## config.mk

```make
export PLATFORM = ihp-sg13g2
export DESIGN_NAME = burst_pi_filter
export DESIGN_NICKNAME = d
export VERILOG_FILES = /design/src/rtl/burst_pi_filter.sv
export SDC_FILE = /design/constraint.sdc
export NUM_CORES = 1
export LEC_CHECK = 0
export BUFFER_PORTS_ARGS = -buffer_cell sg13g2_buf_2
export CORE_MARGIN = 35
export CORE_UTILIZATION = 60
export DETAILED_ROUTE_END_ITERATION = 7
export PLACE_DENSITY_LB_ADDON = 0.2
export RECOVER_POWER = 25
export SLEW_MARGIN = 10
export SYNTH_ARGS = -nofsm -noshare
export SYNTH_HDL_FRONTEND = slang
export SYNTH_SLANG_ARGS = --single-unit
```

## constraint.sdc

```tcl
create_clock -name clk -period 3.25 [get_ports clk]
set_input_delay 0.1625 -clock clk [delete_from_list [all_inputs] [get_ports clk]]
set_output_delay 0.1625 -clock clk [all_outputs]
set_load 0.03 [all_outputs]
```

## src/rtl/burst_pi_filter.sv

```systemverilog
`default_nettype none
// ============================================================================
// Module      : burst_pi_filter
// Description : Colour-burst phase-error accumulator feeding a PI loop filter.
//               Each burst is summed (optionally averaged), then one PI update
//               produces a new NCO frequency offset. Lock is tracked from the
//               per-line error magnitude with an inactivity timeout.
// Revision    : 1.0 - initial release
// ============================================================================
module burst_pi_filter #(
    parameter int          ERR_W       = 12,
    parameter int          ACC_W       = 32,
    parameter int          CNT_W       = 7,
    parameter int          MIN_SAMPLES = 8,
    parameter int unsigned INT_LIM     = 2**24,
    parameter int          LOCK_LINES  = 16,
    parameter int          TIMEOUT     = 4096
) (
    input  logic                    clk,
    input  logic                    rst,
    input  logic                    burst_active,
    input  logic signed [ERR_W-1:0] error_in,
    input  logic        [4:0]       kp_shift,
    input  logic        [4:0]       ki_shift,
    input  logic                    avg_en,
    input  logic                    hold,
    input  logic        [ERR_W-1:0] lock_thresh,
    output logic signed [ACC_W-1:0] offset_out,
    output logic                    update_valid,
    output logic                    locked,
    output logic                    sat_flag
);

    localparam int LOG_W  = (CNT_W > 1) ? $clog2(CNT_W) : 1;
    localparam int LOCK_W = $clog2(LOCK_LINES + 1);
    localparam int TMO_W  = $clog2(TIMEOUT + 1);

    localparam logic [CNT_W-1:0]  CNT_MAX   = {CNT_W{1'b1}};
    localparam logic [CNT_W-1:0]  MIN_CNT   = CNT_W'(MIN_SAMPLES);
    localparam logic [LOCK_W-1:0] LOCK_MAX  = LOCK_W'(LOCK_LINES);
    localparam logic [TMO_W-1:0]  TMO_LAST  = TMO_W'(TIMEOUT - 1);

    // Integrator clamp limits at the widened (ACC_W+1) compare width and at
    // the stored ACC_W width.
    localparam logic signed [ACC_W:0]   INT_POS_W = (ACC_W+1)'(INT_LIM);
    localparam logic signed [ACC_W:0]   INT_NEG_W = -INT_POS_W;
    localparam logic signed [ACC_W-1:0] INT_POS_A = ACC_W'(INT_LIM);
    localparam logic signed [ACC_W-1:0] INT_NEG_A = -INT_POS_A;

    // Saturate an ACC_W+1 signed sum back into ACC_W signed range.
    function automatic logic signed [ACC_W-1:0] sat_acc(input logic signed [ACC_W:0] v);
        logic signed [ACC_W-1:0] r;
        if (v[ACC_W] != v[ACC_W-1]) begin
            r = v[ACC_W] ? {1'b1, {(ACC_W-1){1'b0}}} : {1'b0, {(ACC_W-1){1'b1}}};
        end else begin
            r = v[ACC_W-1:0];
        end
        return r;
    endfunction

    // ------------------------------------------------------------------------
    // State registers
    // ------------------------------------------------------------------------
    logic signed [ACC_W-1:0]  acc_q,     acc_d;
    logic        [CNT_W-1:0]  cnt_q,     cnt_d;
    logic signed [ACC_W-1:0]  cap_q,     cap_d;
    logic                     cap_vld_q, cap_vld_d;
    logic signed [ACC_W-1:0]  integ_q,   integ_d;
    logic signed [ACC_W-1:0]  offset_q,  offset_d;
    logic                     upd_q,     upd_d;
    logic        [LOCK_W-1:0] lock_cnt_q, lock_cnt_d;
    logic                     locked_q,  locked_d;
    logic        [TMO_W-1:0]  tmo_q,     tmo_d;

    // ------------------------------------------------------------------------
    // Datapath helpers
    // ------------------------------------------------------------------------
    logic signed [ACC_W-1:0] w_err_ext;
    logic signed [ACC_W:0]   w_acc_sum;
    logic        [LOG_W-1:0] w_lg;
    logic signed [ACC_W-1:0] w_p_term;
    logic signed [ACC_W-1:0] w_i_term;
    logic signed [ACC_W:0]   w_off_sum;
    logic signed [ACC_W:0]   w_int_sum;
    logic        [ACC_W:0]   w_cap_abs;
    logic                    w_good_line;
    logic                    w_do_update;

    assign w_err_ext = {{(ACC_W-ERR_W){error_in[ERR_W-1]}}, error_in};
    assign w_acc_sum = {acc_q[ACC_W-1], acc_q} + {w_err_ext[ACC_W-1], w_err_ext};

    assign w_p_term  = cap_q >>> kp_shift;
    assign w_i_term  = integ_q >>> ki_shift;
    assign w_off_sum = {w_p_term[ACC_W-1], w_p_term} + {w_i_term[ACC_W-1], w_i_term};
    assign w_int_sum = {integ_q[ACC_W-1], integ_q} + {cap_q[ACC_W-1], cap_q};

    // Magnitude is taken one bit wider so the most negative value stays exact.
    assign w_cap_abs   = cap_q[ACC_W-1] ? -{cap_q[ACC_W-1], cap_q} : {cap_q[ACC_W-1], cap_q};
    assign w_good_line = (w_cap_abs <= (ACC_W+1)'(lock_thresh));
    assign w_do_update = cap_vld_q & ~hold;

    // floor(log2(sample count)) for burst averaging: highest set bit index.
    always_comb begin
        w_lg = '0;
        for (int i = 0; i < CNT_W; i++) begin
            if (cnt_q[i]) begin
                w_lg = LOG_W'(i);
            end
        end
    end

    // Burst accumulation and line-error capture at burst end.
    always_comb begin
        acc_d     = acc_q;
        cnt_d     = cnt_q;
        cap_d     = cap_q;
        cap_vld_d = 1'b0;
        if (burst_active) begin
            // A full counter means the burst is over-long; extra samples are dropped.
            if (cnt_q != CNT_MAX) begin
                acc_d = sat_acc(w_acc_sum);
                cnt_d = cnt_q + 1'b1;
            end
        end else if (cnt_q != '0) begin
            acc_d = '0;
            cnt_d = '0;
            if (cnt_q >= MIN_CNT) begin
                cap_vld_d = 1'b1;
                cap_d     = avg_en ? (acc_q >>> w_lg) : acc_q;
            end
        end
    end

    // PI update, lock tracking and inactivity timeout.
    always_comb begin
        integ_d    = integ_q;
        offset_d   = offset_q;
        upd_d      = 1'b0;
        lock_cnt_d = lock_cnt_q;
        locked_d   = locked_q;
        tmo_d      = tmo_q;
        if (w_do_update) begin
            offset_d = sat_acc(w_off_sum);
            upd_d    = 1'b1;
            tmo_d    = '0;
            if (w_int_sum > INT_POS_W) begin
                integ_d = INT_POS_A;
            end else if (w_int_sum < INT_NEG_W) begin
                integ_d = INT_NEG_A;
            end else begin
                integ_d = w_int_sum[ACC_W-1:0];
            end
            if (w_good_line) begin
                if (lock_cnt_q != LOCK_MAX) begin
                    lock_cnt_d = lock_cnt_q + 1'b1;
                end
                locked_d = (lock_cnt_d == LOCK_MAX);
            end else begin
                lock_cnt_d = '0;
                locked_d   = 1'b0;
            end
        end else if (!hold) begin
            // Coasting (hold) freezes the timeout so a held loop keeps its lock.
            if (tmo_q >= TMO_LAST) begin
                tmo_d      = '0;
                lock_cnt_d = '0;
                locked_d   = 1'b0;
            end else begin
                tmo_d = tmo_q + 1'b1;
            end
        end
    end

    // State register with asynchronous reset; reset also drops any pending update.
    always_ff @(posedge clk or posedge rst) begin
        if (rst) begin
            acc_q      <= '0;
            cnt_q      <= '0;
            cap_q      <= '0;
            cap_vld_q  <= 1'b0;
            integ_q    <= '0;
            offset_q   <= '0;
            upd_q      <= 1'b0;
            lock_cnt_q <= '0;
            locked_q   <= 1'b0;
            tmo_q      <= '0;
        end else begin
            acc_q      <= acc_d;
            cnt_q      <= cnt_d;
            cap_q      <= cap_d;
            cap_vld_q  <= cap_vld_d;
            integ_q    <= integ_d;
            offset_q   <= offset_d;
            upd_q      <= upd_d;
            lock_cnt_q <= lock_cnt_d;
            locked_q   <= locked_d;
            tmo_q      <= tmo_d;
        end
    end

    assign offset_out   = offset_q;
    assign update_valid = upd_q;
    assign locked       = locked_q;
    assign sat_flag     = (integ_q == INT_POS_A) || (integ_q == INT_NEG_A);

endmodule
`default_nettype wire

```

**After elaboration in Yosys (flattened, before gate mapping)**

Cells that the tools add are included.

- Register bits after elaboration: 156

- Add/sub/neg operators: 7
- Order comparisons: 5
- Equal/unequal tests: 9
- Shift operators: 3
- Multiplexer cells: 38
- Bitwise gates (word level): 3
- Reductions and logical operators: 7

Operators by type and width:

| cell | count |
|---|---|
| 32-bit two-way mux | 10 |
| 32-bit by 32-bit adder with 33-bit output | 2 |
| 32-bit by 5-bit >>> shifter with 32-bit output | 2 |
| 13-bit two-way mux | 3 |
| 5-bit two-way mux | 7 |
| 32-bit by 12-bit adder with 33-bit output | 1 |
| 33-bit by 26-bit greater-than comparator with 1-bit output (second input constant) | 1 |
| 33-bit by 12-bit <= comparator with 1-bit output | 1 |
| 33-bit by 25-bit < comparator with 1-bit output (second input constant) | 1 |
| 33-bit two-way mux | 1 |
| 33-bit negator | 1 |
| 32-bit by 25-bit equality test with 1-bit output (second input constant) | 1 |
| 32-bit by 26-bit equality test with 1-bit output (second input constant) | 1 |
| 32-bit by 3-bit >>> shifter with 32-bit output | 1 |
| 7-bit two-way mux | 3 |
| 3-bit two-way mux | 5 |
| 13-bit by 1-bit adder with 13-bit output (second input constant) | 1 |
| 13-bit by 12-bit >= comparator with 1-bit output (second input constant) | 1 |
| 1-bit two-way mux | 9 |
| 7-bit by 1-bit adder with 7-bit output (second input constant) | 1 |
| 7-bit by 4-bit >= comparator with 1-bit output (second input constant) | 1 |
| 7-bit inequality test (second input constant) | 1 |
| 7-bit nonzero test | 1 |
| 5-bit by 1-bit adder with 5-bit output (second input constant) | 1 |
| 10 further kinds | 15 |

**Longest topological paths before layout**

Gate-level depths: netlist of run 1.

- Depth after elaboration: 8
- Gate-level depth with buffers: 25
- Gate-level depth less buffers: 15

**Worst setup path before layout of run 1**

No wires, ideal clock.

- Kind: reg-to-reg
- From: register cap_q[0]
- To: register integ_q[19]
- Setup time: 0.120 ns
- Arrival time: 2.521 ns
- Data required time: 3.130 ns
- Slack: 0.609 ns
- Cell stages (with the launch flop): 25
- Buffers on the path: 9
- Clock period less this slack: 2.641 ns
- Cells stage by stage: dfrbpq_1 > buf_16 > nand3_1 > o21ai_1 > buf_4 > o21ai_1 > buf_4 > a221oi_1 > buf_4 > o21ai_1 > buf_4 > a21oi_2 > nor3_2 > buf_4 > a21oi_2 > a21o_1 > buf_8 > mux2_1 > xor2_1 > or4_1 > nor3_1 > a221oi_1 > buf_4 > buf_16 > nor2_2

- Cells in the longest elaborated chain, start to end: 4

RTL lines:

| element | RTL line | source |
|---|---|---|
| from (decl) | 66 | `logic signed [ACC_W-1:0] cap_q, cap_d;` |
| from (signal assigned) | 190 | `cap_q <= cap_d;` |
| 32-bit by 32-bit adder with 33-bit output * | 95 | `assign w_int_sum = {integ_q[ACC_W-1], integ_q} + {cap_q[ACC_W-1], cap_q};` |
| 33-bit by 25-bit < comparator with 1-bit output | 148 | `end else if (w_int_sum < INT_NEG_W) begin` |
| 32-bit two-way mux | 148 |  |
| 32-bit two-way mux * | 146 | `if (w_int_sum > INT_POS_W) begin` |
| to (signal assigned) | 192 | `integ_q <= integ_d;` |
| to (decl) | 68 | `logic signed [ACC_W-1:0] integ_q, integ_d;` |

Every way passes the cells marked *; elsewhere a longest branch is shown, timed or not.
A chain may end at the register's enable or synchronous reset.

**Final worst setup path of run 1**

- From: register integ_q[0]
- To: register integ_q[1]

- Cells in the longest elaborated chain, start to end: 4

RTL lines:

| element | RTL line |
|---|---|
| 32-bit by 32-bit adder with 33-bit output * | 95 |
| 33-bit by 25-bit < comparator with 1-bit output | 148 |
| 32-bit two-way mux | 148 |
| 32-bit two-way mux * | 146 |

Marked as above.

==> results of run 1 <==
## per-layer routing
metal	share of wire [%]	up-vias	track usage (%)	wire length, um
Metal1	-	9262	-	-
Metal2	49	8709	25.3	37400
Metal3	42	866	15.2	31900
Metal4	8.5	17	0.997	6470
Metal5	0.073	-	0	55
## registers in the layout (all words and copies together), names as in the netlist, 5 cells and up
name / cells
acc_q: 32
cap_q: 32
lock_cnt_q: 5
integ_q: 26
cnt_q: 7
offset_out: 32
tmo_q: 12
## worst paths after layout
path / from / to / cells past startpoint
max in group asynchronous: rst / acc_q[5] / 5
worst min register to register: locked / locked / 2
worst min-delay path: error_in[0] / acc_q[0] / 4
worst max-delay path: integ_q[0] / integ_q[1] / 18
min in group asynchronous: rst / integ_q[30] / 2
worst max register to register: integ_q[0] / integ_q[1] / 18
## worst reg2reg max path: stages (launching register included)
cell      delay, ps
dfrbpq_1        250
a21oi_2          80
o21ai_1         130
o21ai_1         240
a221oi_1        170
buf_1           130
o21ai_1         190
nand2b_1        190
nor4_1          170
nor4_1           80
nor4_1          230
nand4_1         200
nor3_1          210
o21ai_1          90
nand3_1         100
a221oi_1        100
buf_2           150
buf_2           170
nor2_2           70
## report_power, final
part | internal, uW | switching, uW
Combinational | 1540 | 2070
Clock | 1470 | 704
Sequential | 2970 | 367
Total | 5980 | 3140
## metrics by stage
stage	total power, uW	hold slack (ps)	TNS, ps	cells
after global placement	6800	279	0	2606
final	9120	103	0	2683
after CTS	9080	71.0	0	2671
after floorplan	6260	276	0	2593
after global routing	9620	79.8	-91.7	2683
after detailed placement	6890	279	-1450	2607
## timing repair
item	in CTS	in global routing
gates cloned	0	0
pin swaps	1	5
setup buffers	2	12
hold buffers	2	0
endpoints found under the setup margin	6	20
resized for setup	0	2
hold endpoints to repair	3	0
## cells in the final DEF, fill, tap and decap left out, types with 3 or more instances in the layout
cell      count
xor2_1       54
o21ai_1     243
buf_8        40
or2_1        33
nor4_1       27
a22oi_1      64
and4_1        7
buf_1       286
nor2_1      208
nand2_2       3
inv_1       127
mux2_1      143
nand2_1     264
mux4_1       64
nand2b_1     48
nor3_1       83
a21oi_1     183
or3_1        12
a21o_1       47
and2_1       50
a21oi_2      14
inv_2         5
nand3b_1     13
nor2b_1      46
buf_16       16
nand4_1      32
or4_1         8
xnor2_1      94
dfrbpq_1    149
nor4_2        8
a221oi_1     50
nor3_2        7
buf_2       100
and3_1       29
nor2_2       26
nand3_1      92
## layout make-up
| type | count | area [um2] |
|---|---|---|
| clock inverters | 11 | 59.9 |
| repair buffers | 397 | 3210 |
| fillers | 3033 | 21000 |
| multi-input cells | 1955 | 22100 |
| flip-flops and latches | 149 | 7300 |
| clock buffers | 49 | 1500 |
| inverters | 122 | 679 |
## logic make-up (layout without fill, tap and decap cells)
family,Yosys count,after routing
DFF,149,149
and+or+nand+nor,997,997
xor gates and xnor gates,148,148
muxes,207,207
buffers and inverters,489,579
AOI/OAI and AO/OA,603,603
==> flow_metrics.tcl, run 1 <==
set metrics [dict create \
    fin_skew_ps 17.2 \
    clk_pin_slew_ps 30 \
    tritoncts "done" \
    critical_path_class "reg2reg" \
    die_w_um 308 \
    yosysWarnings 1 \
    worst_pin_slew_ps 430 \
    cts_max_level 5 \
    areaGrowthSynthToFinish_pct 2.26 \
    yosys.area_share.simple_pct 25.8 \
    ys.flop_type "dfrbpq_1" \
    port_buffers 73 \
    setup.worst_path.end_class "register" \
    dieArea_um2 95000 \
    syn_area_per_cell_um2 13.1 \
    drc_errors 0 \
    grt_max_degree 17 \
    setup_violations 0 \
    globalplace.congestion 0.531 \
    p_leak_uw 1.49 \
    num_rows 62 \
    vias 18900 \
    synthMuxAreaShare_pct 14.8 \
    cp-start-kind "register" \
    nWellTaps 0 \
    finalCritPeriodShare_pct 95.0 \
    synth_nets 2632 \
    antenna_found_initial 0 \
    finish.utilization_pct 62.4 \
    crit_path_max_incr_delay_ps 250 \
    synth_compound_area_share_pct 18.0 \
    grt_pass1_vias 17600 \
    wire_per_inst_um 28.3 \
    ys_seq_area_share_pct 21.4 \
    crit_fanout 8 \
    root_buffer "buf_8" \
    vias_per_cell 7.03 \
    cts.sinks 149 \
    syn_area_um2 34100 \
    synth_xor_area_share_pct 6.31 \
    final_layout_size_suffix_gt1_share_pct 8.39 \
    antenna_cells 0 \
    synth_top_cell_area_share_pct 21.4 \
    wirelength_mm 75.8 \
    reg2reg_slack_ps 160 \
    drtIter0Drc 1480 \
    synth_most_common_cell "nand2_1" \
    ir_drop_mv 7.28 \
    grt_use_total_pct 10.1 \
    first_pass_iters 5 \
    fanout_violations 1 \
    crit_chain "a21oi_2 -> o21ai_1 -> o21ai_1 -> a221oi_1 -> buf_1 -> o21ai_1 -> nand2b_1 -> nor4_1 -> nor4_1 -> nor4_1 -> nand4_1 -> nor3_1 -> o21ai_1 -> nand3_1 -> a221oi_1 -> buf_2 -> buf_2 -> nor2_2" \
    clk_path_buf_depth 3 \
    synth-seq-cells 149 \
    synth_common_cells "nand2_1, o21ai_1, nor2_1, a21oi_1, buf_1" \
    synth_cells 2593 \
    worstPathRequired_ps 3500 \
    globalRouteOverflowTotal 0 \
    clock.fmax_mhz 324 \
    finalInstanceArea_um2 34800 \
    cp_top_family "simple AND/OR/NAND/NOR gates" \
    clock_latency_ps 380 \
    cts_buffers 49 \
    placed_cell_area_um2 33100 \
    hold_path_class "in2reg" \
    critPathBufInv 3 \
    drv_slew 0 \
    yosys.area.top_type "dfrbpq_1" \
    final-hold-violation-count 0 \
    arrival_ps 3340 \
    slowest_stage "dfrbpq_1" \
    slew_headroom_pct 82.8 \
    synth_area_leaders "dfrbpq_1, mux2_1, mux4_1, o21ai_1, nand2_1" \
    ys_types 40 \
    setup_ws_ps 162 \
    start_util_pct 61.0 \
    run_status "finished, violations left" \
    final_nets 2713 \
    power-per-cell-area_nw_per_um2 262 \
    violations "fanout limit" \
    maxCapViolations 0 \
    dieHeight_um 308 \
    hpwl_mm 61.1 \
    antenna_left 0 \
    cpMostUsedCell "o21ai_1" \
    core_um2 55800 \
    ios 74 \
    dp_slack_ps -113 \
    post-route-min-period_ps 3090 \
    grt_first_pass_wirelength_mm 117 \
    synth_comb_area_leader "simple AND/OR/NAND/NOR gates" \
]
Power figures use the tool's default switching activity.
==> run 2: changes to the inputs <==
- CORE_ASPECT_RATIO: unset -> 0.75
- CTS_BUF_LIST: unset -> sg13g2_buf_8
==> run 2 against run 1 <==
Against the previous run:
- the run still ends with fanout limit unresolved
- clock skew shrank 6.9 ps
- register-to-register slack improved by 20 ps
- final cell count increased by 0.56%
- via count up 0.81%
- die area rose by 0.36%
- utilization grew 0.45 points
- sequential power about the same
- non-clock buffer count increased by 15
- sequential share of layout area up 0.12 points
- critical path depth rose by 1
==> flow_metrics.tcl, run 2 (same netlist as run 1, synthesis figures left out) <==
set metrics [dict create \
    vias 19000 \
    antenna_left 0 \
    ios 74 \
    most-common-layout-cells "buf_1, nand2_1, o21ai_1, nor2_1, a21oi_1" \
    p_leak_uw 1.46 \
    crit_start "cap_q[15]" \
    fill_cells 2948 \
    grt_use_total_pct 10.8 \
    antenna_found_initial 0 \
    dieArea_um2 95400 \
    critical_path_class "reg2reg" \
    cts_max_level 5 \
    hpwl_mm 65.2 \
    clk_path_buf_depth 3 \
    finalInstanceArea_um2 34600 \
    port_buffers 73 \
    hold_path_class "in2reg" \
    fin_skew_ps 10.3 \
    dieHeight_um 276 \
    cts_buffers 49 \
    clock_latency_ps 320 \
    final-hold-violation-count 0 \
    vias_per_cell 7.04 \
    finalCritPeriodShare_pct 94.5 \
    core_um2 55100 \
    slew_headroom_pct 79.3 \
    run_status "finished, violations left" \
    nWellTaps 0 \
    worstPathRequired_ps 3440 \
    globalRouteOverflowTotal 0 \
    setup.worst_path.end_class "register" \
    wire_per_inst_um 30.1 \
    crit_fanout 8 \
    dp_cells 2625 \
    ir_drop_mv 15.9 \
    root_buffer "buf_8" \
    fanout_violations 1 \
    cts.sinks 149 \
    drc_errors 0 \
    grt_max_degree 17 \
    wirelength_mm 81.2 \
    worst_pin_slew_ps 520 \
    final_layout_size_suffix_gt1_share_pct 8.67 \
    rr_worst_depth 19 \
    drtIter0Drc 1457 \
    reg2reg_slack_ps 180 \
    final_cells 2698 \
    drv_slew 0 \
    final_nets 2728 \
    power-per-cell-area_nw_per_um2 254 \
    globalplace.congestion 0.563 \
    grt_pass1_vias 18600 \
    start_util_pct 61.8 \
    first_pass_iters 5 \
    r2r_end "offset_out[23]" \
    placed_cell_area_um2 33300 \
    tritoncts "done" \
    setup_violations 0 \
    cp-start-kind "register" \
    post-route-min-period_ps 3070 \
    num_rows 53 \
    setup.worst_path.end "offset_out[23]" \
    clk_pin_slew_ps 30 \
    antenna_cells 0 \
    die_w_um 345 \
    areaGrowthSynthToFinish_pct 1.72 \
    violations "fanout limit" \
    maxCapViolations 0 \
    grt_first_pass_wirelength_mm 125 \
    clock.fmax_mhz 326 \
    r2r_start "cap_q[15]" \
    total_power_uw 8800 \
    final_common_cell "buf_1" \
    arrival_ps 3260 \
]
run 2: worst min-delay path by stage:
stage / cells after the start / from / to
2_1_floorplan: 2 / tmo_q[0] / tmo_q[0]
6_report: 3 / burst_active / cnt_q[1]
3_5_place_dp: 2 / locked / locked
4_1_cts: 3 / burst_active / cnt_q[1]
5_1_grt: 3 / burst_active / cnt_q[1]
3_3_place_gp: 2 / locked / locked
run 2: cell type report:
type | instances | area [um2] | share of cell area (%)
Clock inverter | 11 | 59.9 | 0.173
Inverter | 122 | 679 | 1.96
Timing Repair Buffer | 412 | 3360 | 9.70
Clock buffer | 49 | 1160 | 3.34
Sequential cell | 149 | 7300 | 21.1
Multi-Input combinational cell | 1955 | 22100 | 63.8
run 2: what timing repair did:
item | in CTS | in global routing
endpoints found under the setup margin | 0 | 68
setup buffers | 0 | 14
hold buffers | 0 | 0
gates resized for setup | 0 | 5
run 2: metal layers:
layer   part of all wire (%)  track usage [%]  routed length (um)
Metal5                   1.2            0.374                 940
Metal3                    48             19.2               39100
Metal4                   4.8            0.223                3910
Metal2                    46             23.7               37200
run 2: critical path: stages (launching register included):
cell and delay (ps):
dfrbpq_1 270, buf_1 200, mux4_1 290, mux2_1 160, mux2_1 130, mux2_1 160
nor2b_1 140, nor3_1 160, a22oi_1 90, o21ai_1 180, buf_1 140, nor2b_1 40
a21o_1 140, nor4_2 240, or2_2 210, nand2_1 90, buf_8 110, buf_1 100
nand2_1 50, a22oi_1 60
run 2: report_power, final:
group / internal (uW) / switching [uW]
clock: 1110 / 639
sequential: 2970 / 358
combinational: 1550 / 2170
run 2: metrics by stage:
step	utilization [%]	hold WS [ps]	TNS [ps]	worst slack, ps
floorplan	-	276	0	340
global placement	60.4	282	0	219
detailed placement	60.4	284	0	99.4
CTS	62.6	3.65	0	179
global route	62.9	19.3	-0.714	-0.714
finish	62.9	45.0	0	178
==> run 3: changes to the inputs <==
- CORE_MARGIN: 35 -> unset
- REMOVE_ABC_BUFFERS: unset -> 1
==> run 3 against run 2 <==
Against the previous run:
- the run still ends with fanout limit unresolved
- flip-flop and latch count unchanged
- combinational power decreased by 2%
- worst setup slack got worse by 41 ps
- clock-buffer cell count stayed put
- maximum frequency is 1.3% lower
- cell area hardly changed
- via count is 0.18% higher
- critical path type unchanged
- global-route usage is 2.5 points higher
- hold slack got worse by 0.86 ps
- clock skew is 3.8 ps higher
- sequential share of layout area hardly changed
- final cell count increased by 0.15%
==> flow_metrics.tcl, run 3 (same netlist as run 1, synthesis figures left out) <==
set metrics [dict create \
    dp_slack_ps 91.1 \
    crit_fanout 8 \
    drv_slew 0 \
    ios 74 \
    most-common-layout-cells "buf_1, nand2_1, o21ai_1, nor2_1, a21oi_1" \
    start_util_pct 60.8 \
    cp-start-kind "register" \
    crit_start "cap_q[2]" \
    ir_drop_mv 6.46 \
    antenna_cells 0 \
    final_common_cell "buf_1" \
    grt_use_total_pct 13.3 \
    setup.worst_path.end_class "register" \
    cts_buffers 49 \
    busiest_layer "Metal2" \
    wl_metal2_mm 35.0 \
    clock.fmax_mhz 321 \
    wirelength_mm 77.5 \
    final_layout_size_suffix_gt1_share_pct 8.33 \
    clock_latency_ps 320 \
    hpwl_mm 62.6 \
    worstPathRequired_ps 3440 \
    port_buffers 73 \
    arrival_ps 3300 \
    setup_ws_ps 137 \
    crit_path_max_incr_delay_ps 260 \
    p_leak_uw 1.49 \
    dieArea_um2 74800 \
    die_w_um 310 \
    slowest_stage "or4_1" \
    grt_max_degree 17 \
    cpMostUsedCell "o21ai_1" \
    wire_per_inst_um 28.7 \
    finalCritPeriodShare_pct 95.8 \
    run_status "finished, violations left" \
    cp_top_family "compound AO/OA/AOI/OAI gates" \
    use_metal3_pct 23.0 \
    post-route-min-period_ps 3110 \
    worst_pin_slew_ps 371 \
    antenna_left 0 \
    drtIter0Drc 1473 \
    clk_path_buf_depth 3 \
    nWellTaps 0 \
    use_metal4_pct 0.449 \
    dp_cells 2629 \
    wl_metal4_mm 4.40 \
    final_cells 2702 \
    root_buffer "buf_8" \
    antenna_found_initial 0 \
    vias_per_cell 7.05 \
    cts.sinks 149 \
    maxCapViolations 0 \
    cts_max_level 5 \
    final-hold-violation-count 0 \
    critical_path_class "reg2reg" \
    crit_chain "buf_1 -> nor3_1 -> a21oi_1 -> o21ai_1 -> a221oi_1 -> buf_2 -> o21ai_1 -> a21oi_2 -> o21ai_1 -> nand2_2 -> a21o_1 -> mux2_1 -> xor2_1 -> or4_1 -> nor3_1 -> a221oi_1 -> buf_4 -> buf_2 -> nor2_2" \
    r2r_start "cap_q[2]" \
    areaGrowthSynthToFinish_pct 1.63 \
    setup_violations 0 \
    fin_skew_ps 14.1 \
    tritoncts "done" \
    dieHeight_um 241 \
    power-per-cell-area_nw_per_um2 253 \
    finish.utilization_pct 61.8 \
    fanout_violations 1 \
    final_nets 2732 \
    slew_headroom_pct 85.2 \
    grt_first_pass_wirelength_mm 122 \
    violations "fanout limit" \
    num_rows 54 \
    holdWs_ps 44.1 \
    first_pass_iters 5 \
    globalplace.congestion 0.556 \
    hold_start "burst_active" \
    metal2_usage_pct 30.2 \
    critPathBufInv 4 \
    grt_pass1_vias 18600 \
    clk_pin_slew_ps 30 \
    globalRouteOverflowTotal 0 \
    core_um2 56000 \
    vias 19000 \
    drc_errors 0 \
    dr_wl_metal3_mm 37.5 \
    hold_path_class "in2reg" \
]
run 3: changes by cell type in the layout (fill, tap and decap cells not counted):
cell,change
or2_1,+1
dfrbpq_2,-1
dfrbpq_1,+1
buf_8,-1
buf_2,-1
nor3_1,+1
buf_1,+10
nor3_2,-1
or2_2,-1
buf_4,-4
run 3: area by class of cell:
class / instances / area [um2]
clock buffer: 49 / 1160
clock inverter: 11 / 59.9
fill: 3166 / 21400
inverter: 122 / 679
multi-input combinational: 1955 / 22100
sequential: 149 / 7300
timing repair buffer: 416 / 3340
run 3: worst min-delay path: stages:
cell	delay, ps
buf_2	80
o21ai_1	40
a21oi_1	30
run 3: power by group:
group,total (uW),switching [uW],internal [uW]
Clock,1770,655,1110
Sequential,3330,358,2970
Combinational,3660,2120,1550
Total,8760,3130,5630
run 3: path summary, 6_finish.rpt:
path                               endpoint  slack [ps]  cells after the start
worst min register to register       locked         280                      2
worst min-delay path               cnt_q[3]          40                      3
worst max register to register  integ_q[19]         140                     19
min in group asynchronous         cap_vld_q         410                      3
max in group asynchronous        integ_q[0]        1970                      6
worst max-delay path            integ_q[19]         140                     19
run 3: per-stage QoR:
step	area (um2)	TNS, ps	power, uW
after floorplan	30100	-12030	5810
after global placement	33300	0	6800
after detailed placement	33300	0	6900
after CTS	34500	0	8680
after global routing	34600	-24.2	9240
final	34600	0	8760
run 3: layer usage:
metal / share of wire [%] / up-vias
Metal5: 0.87 / -
Metal4: 5.7 / 42
Metal3: 48 / 865
Metal2: 45 / 8856
Metal1: - / 9278
run 3: timing repair:
item	in CTS	in global routing
setup buffers	0	13
setup endpoints to repair	0	41
hold buffers	0	0
hold endpoints to repair	0	0
gates resized for setup	0	0
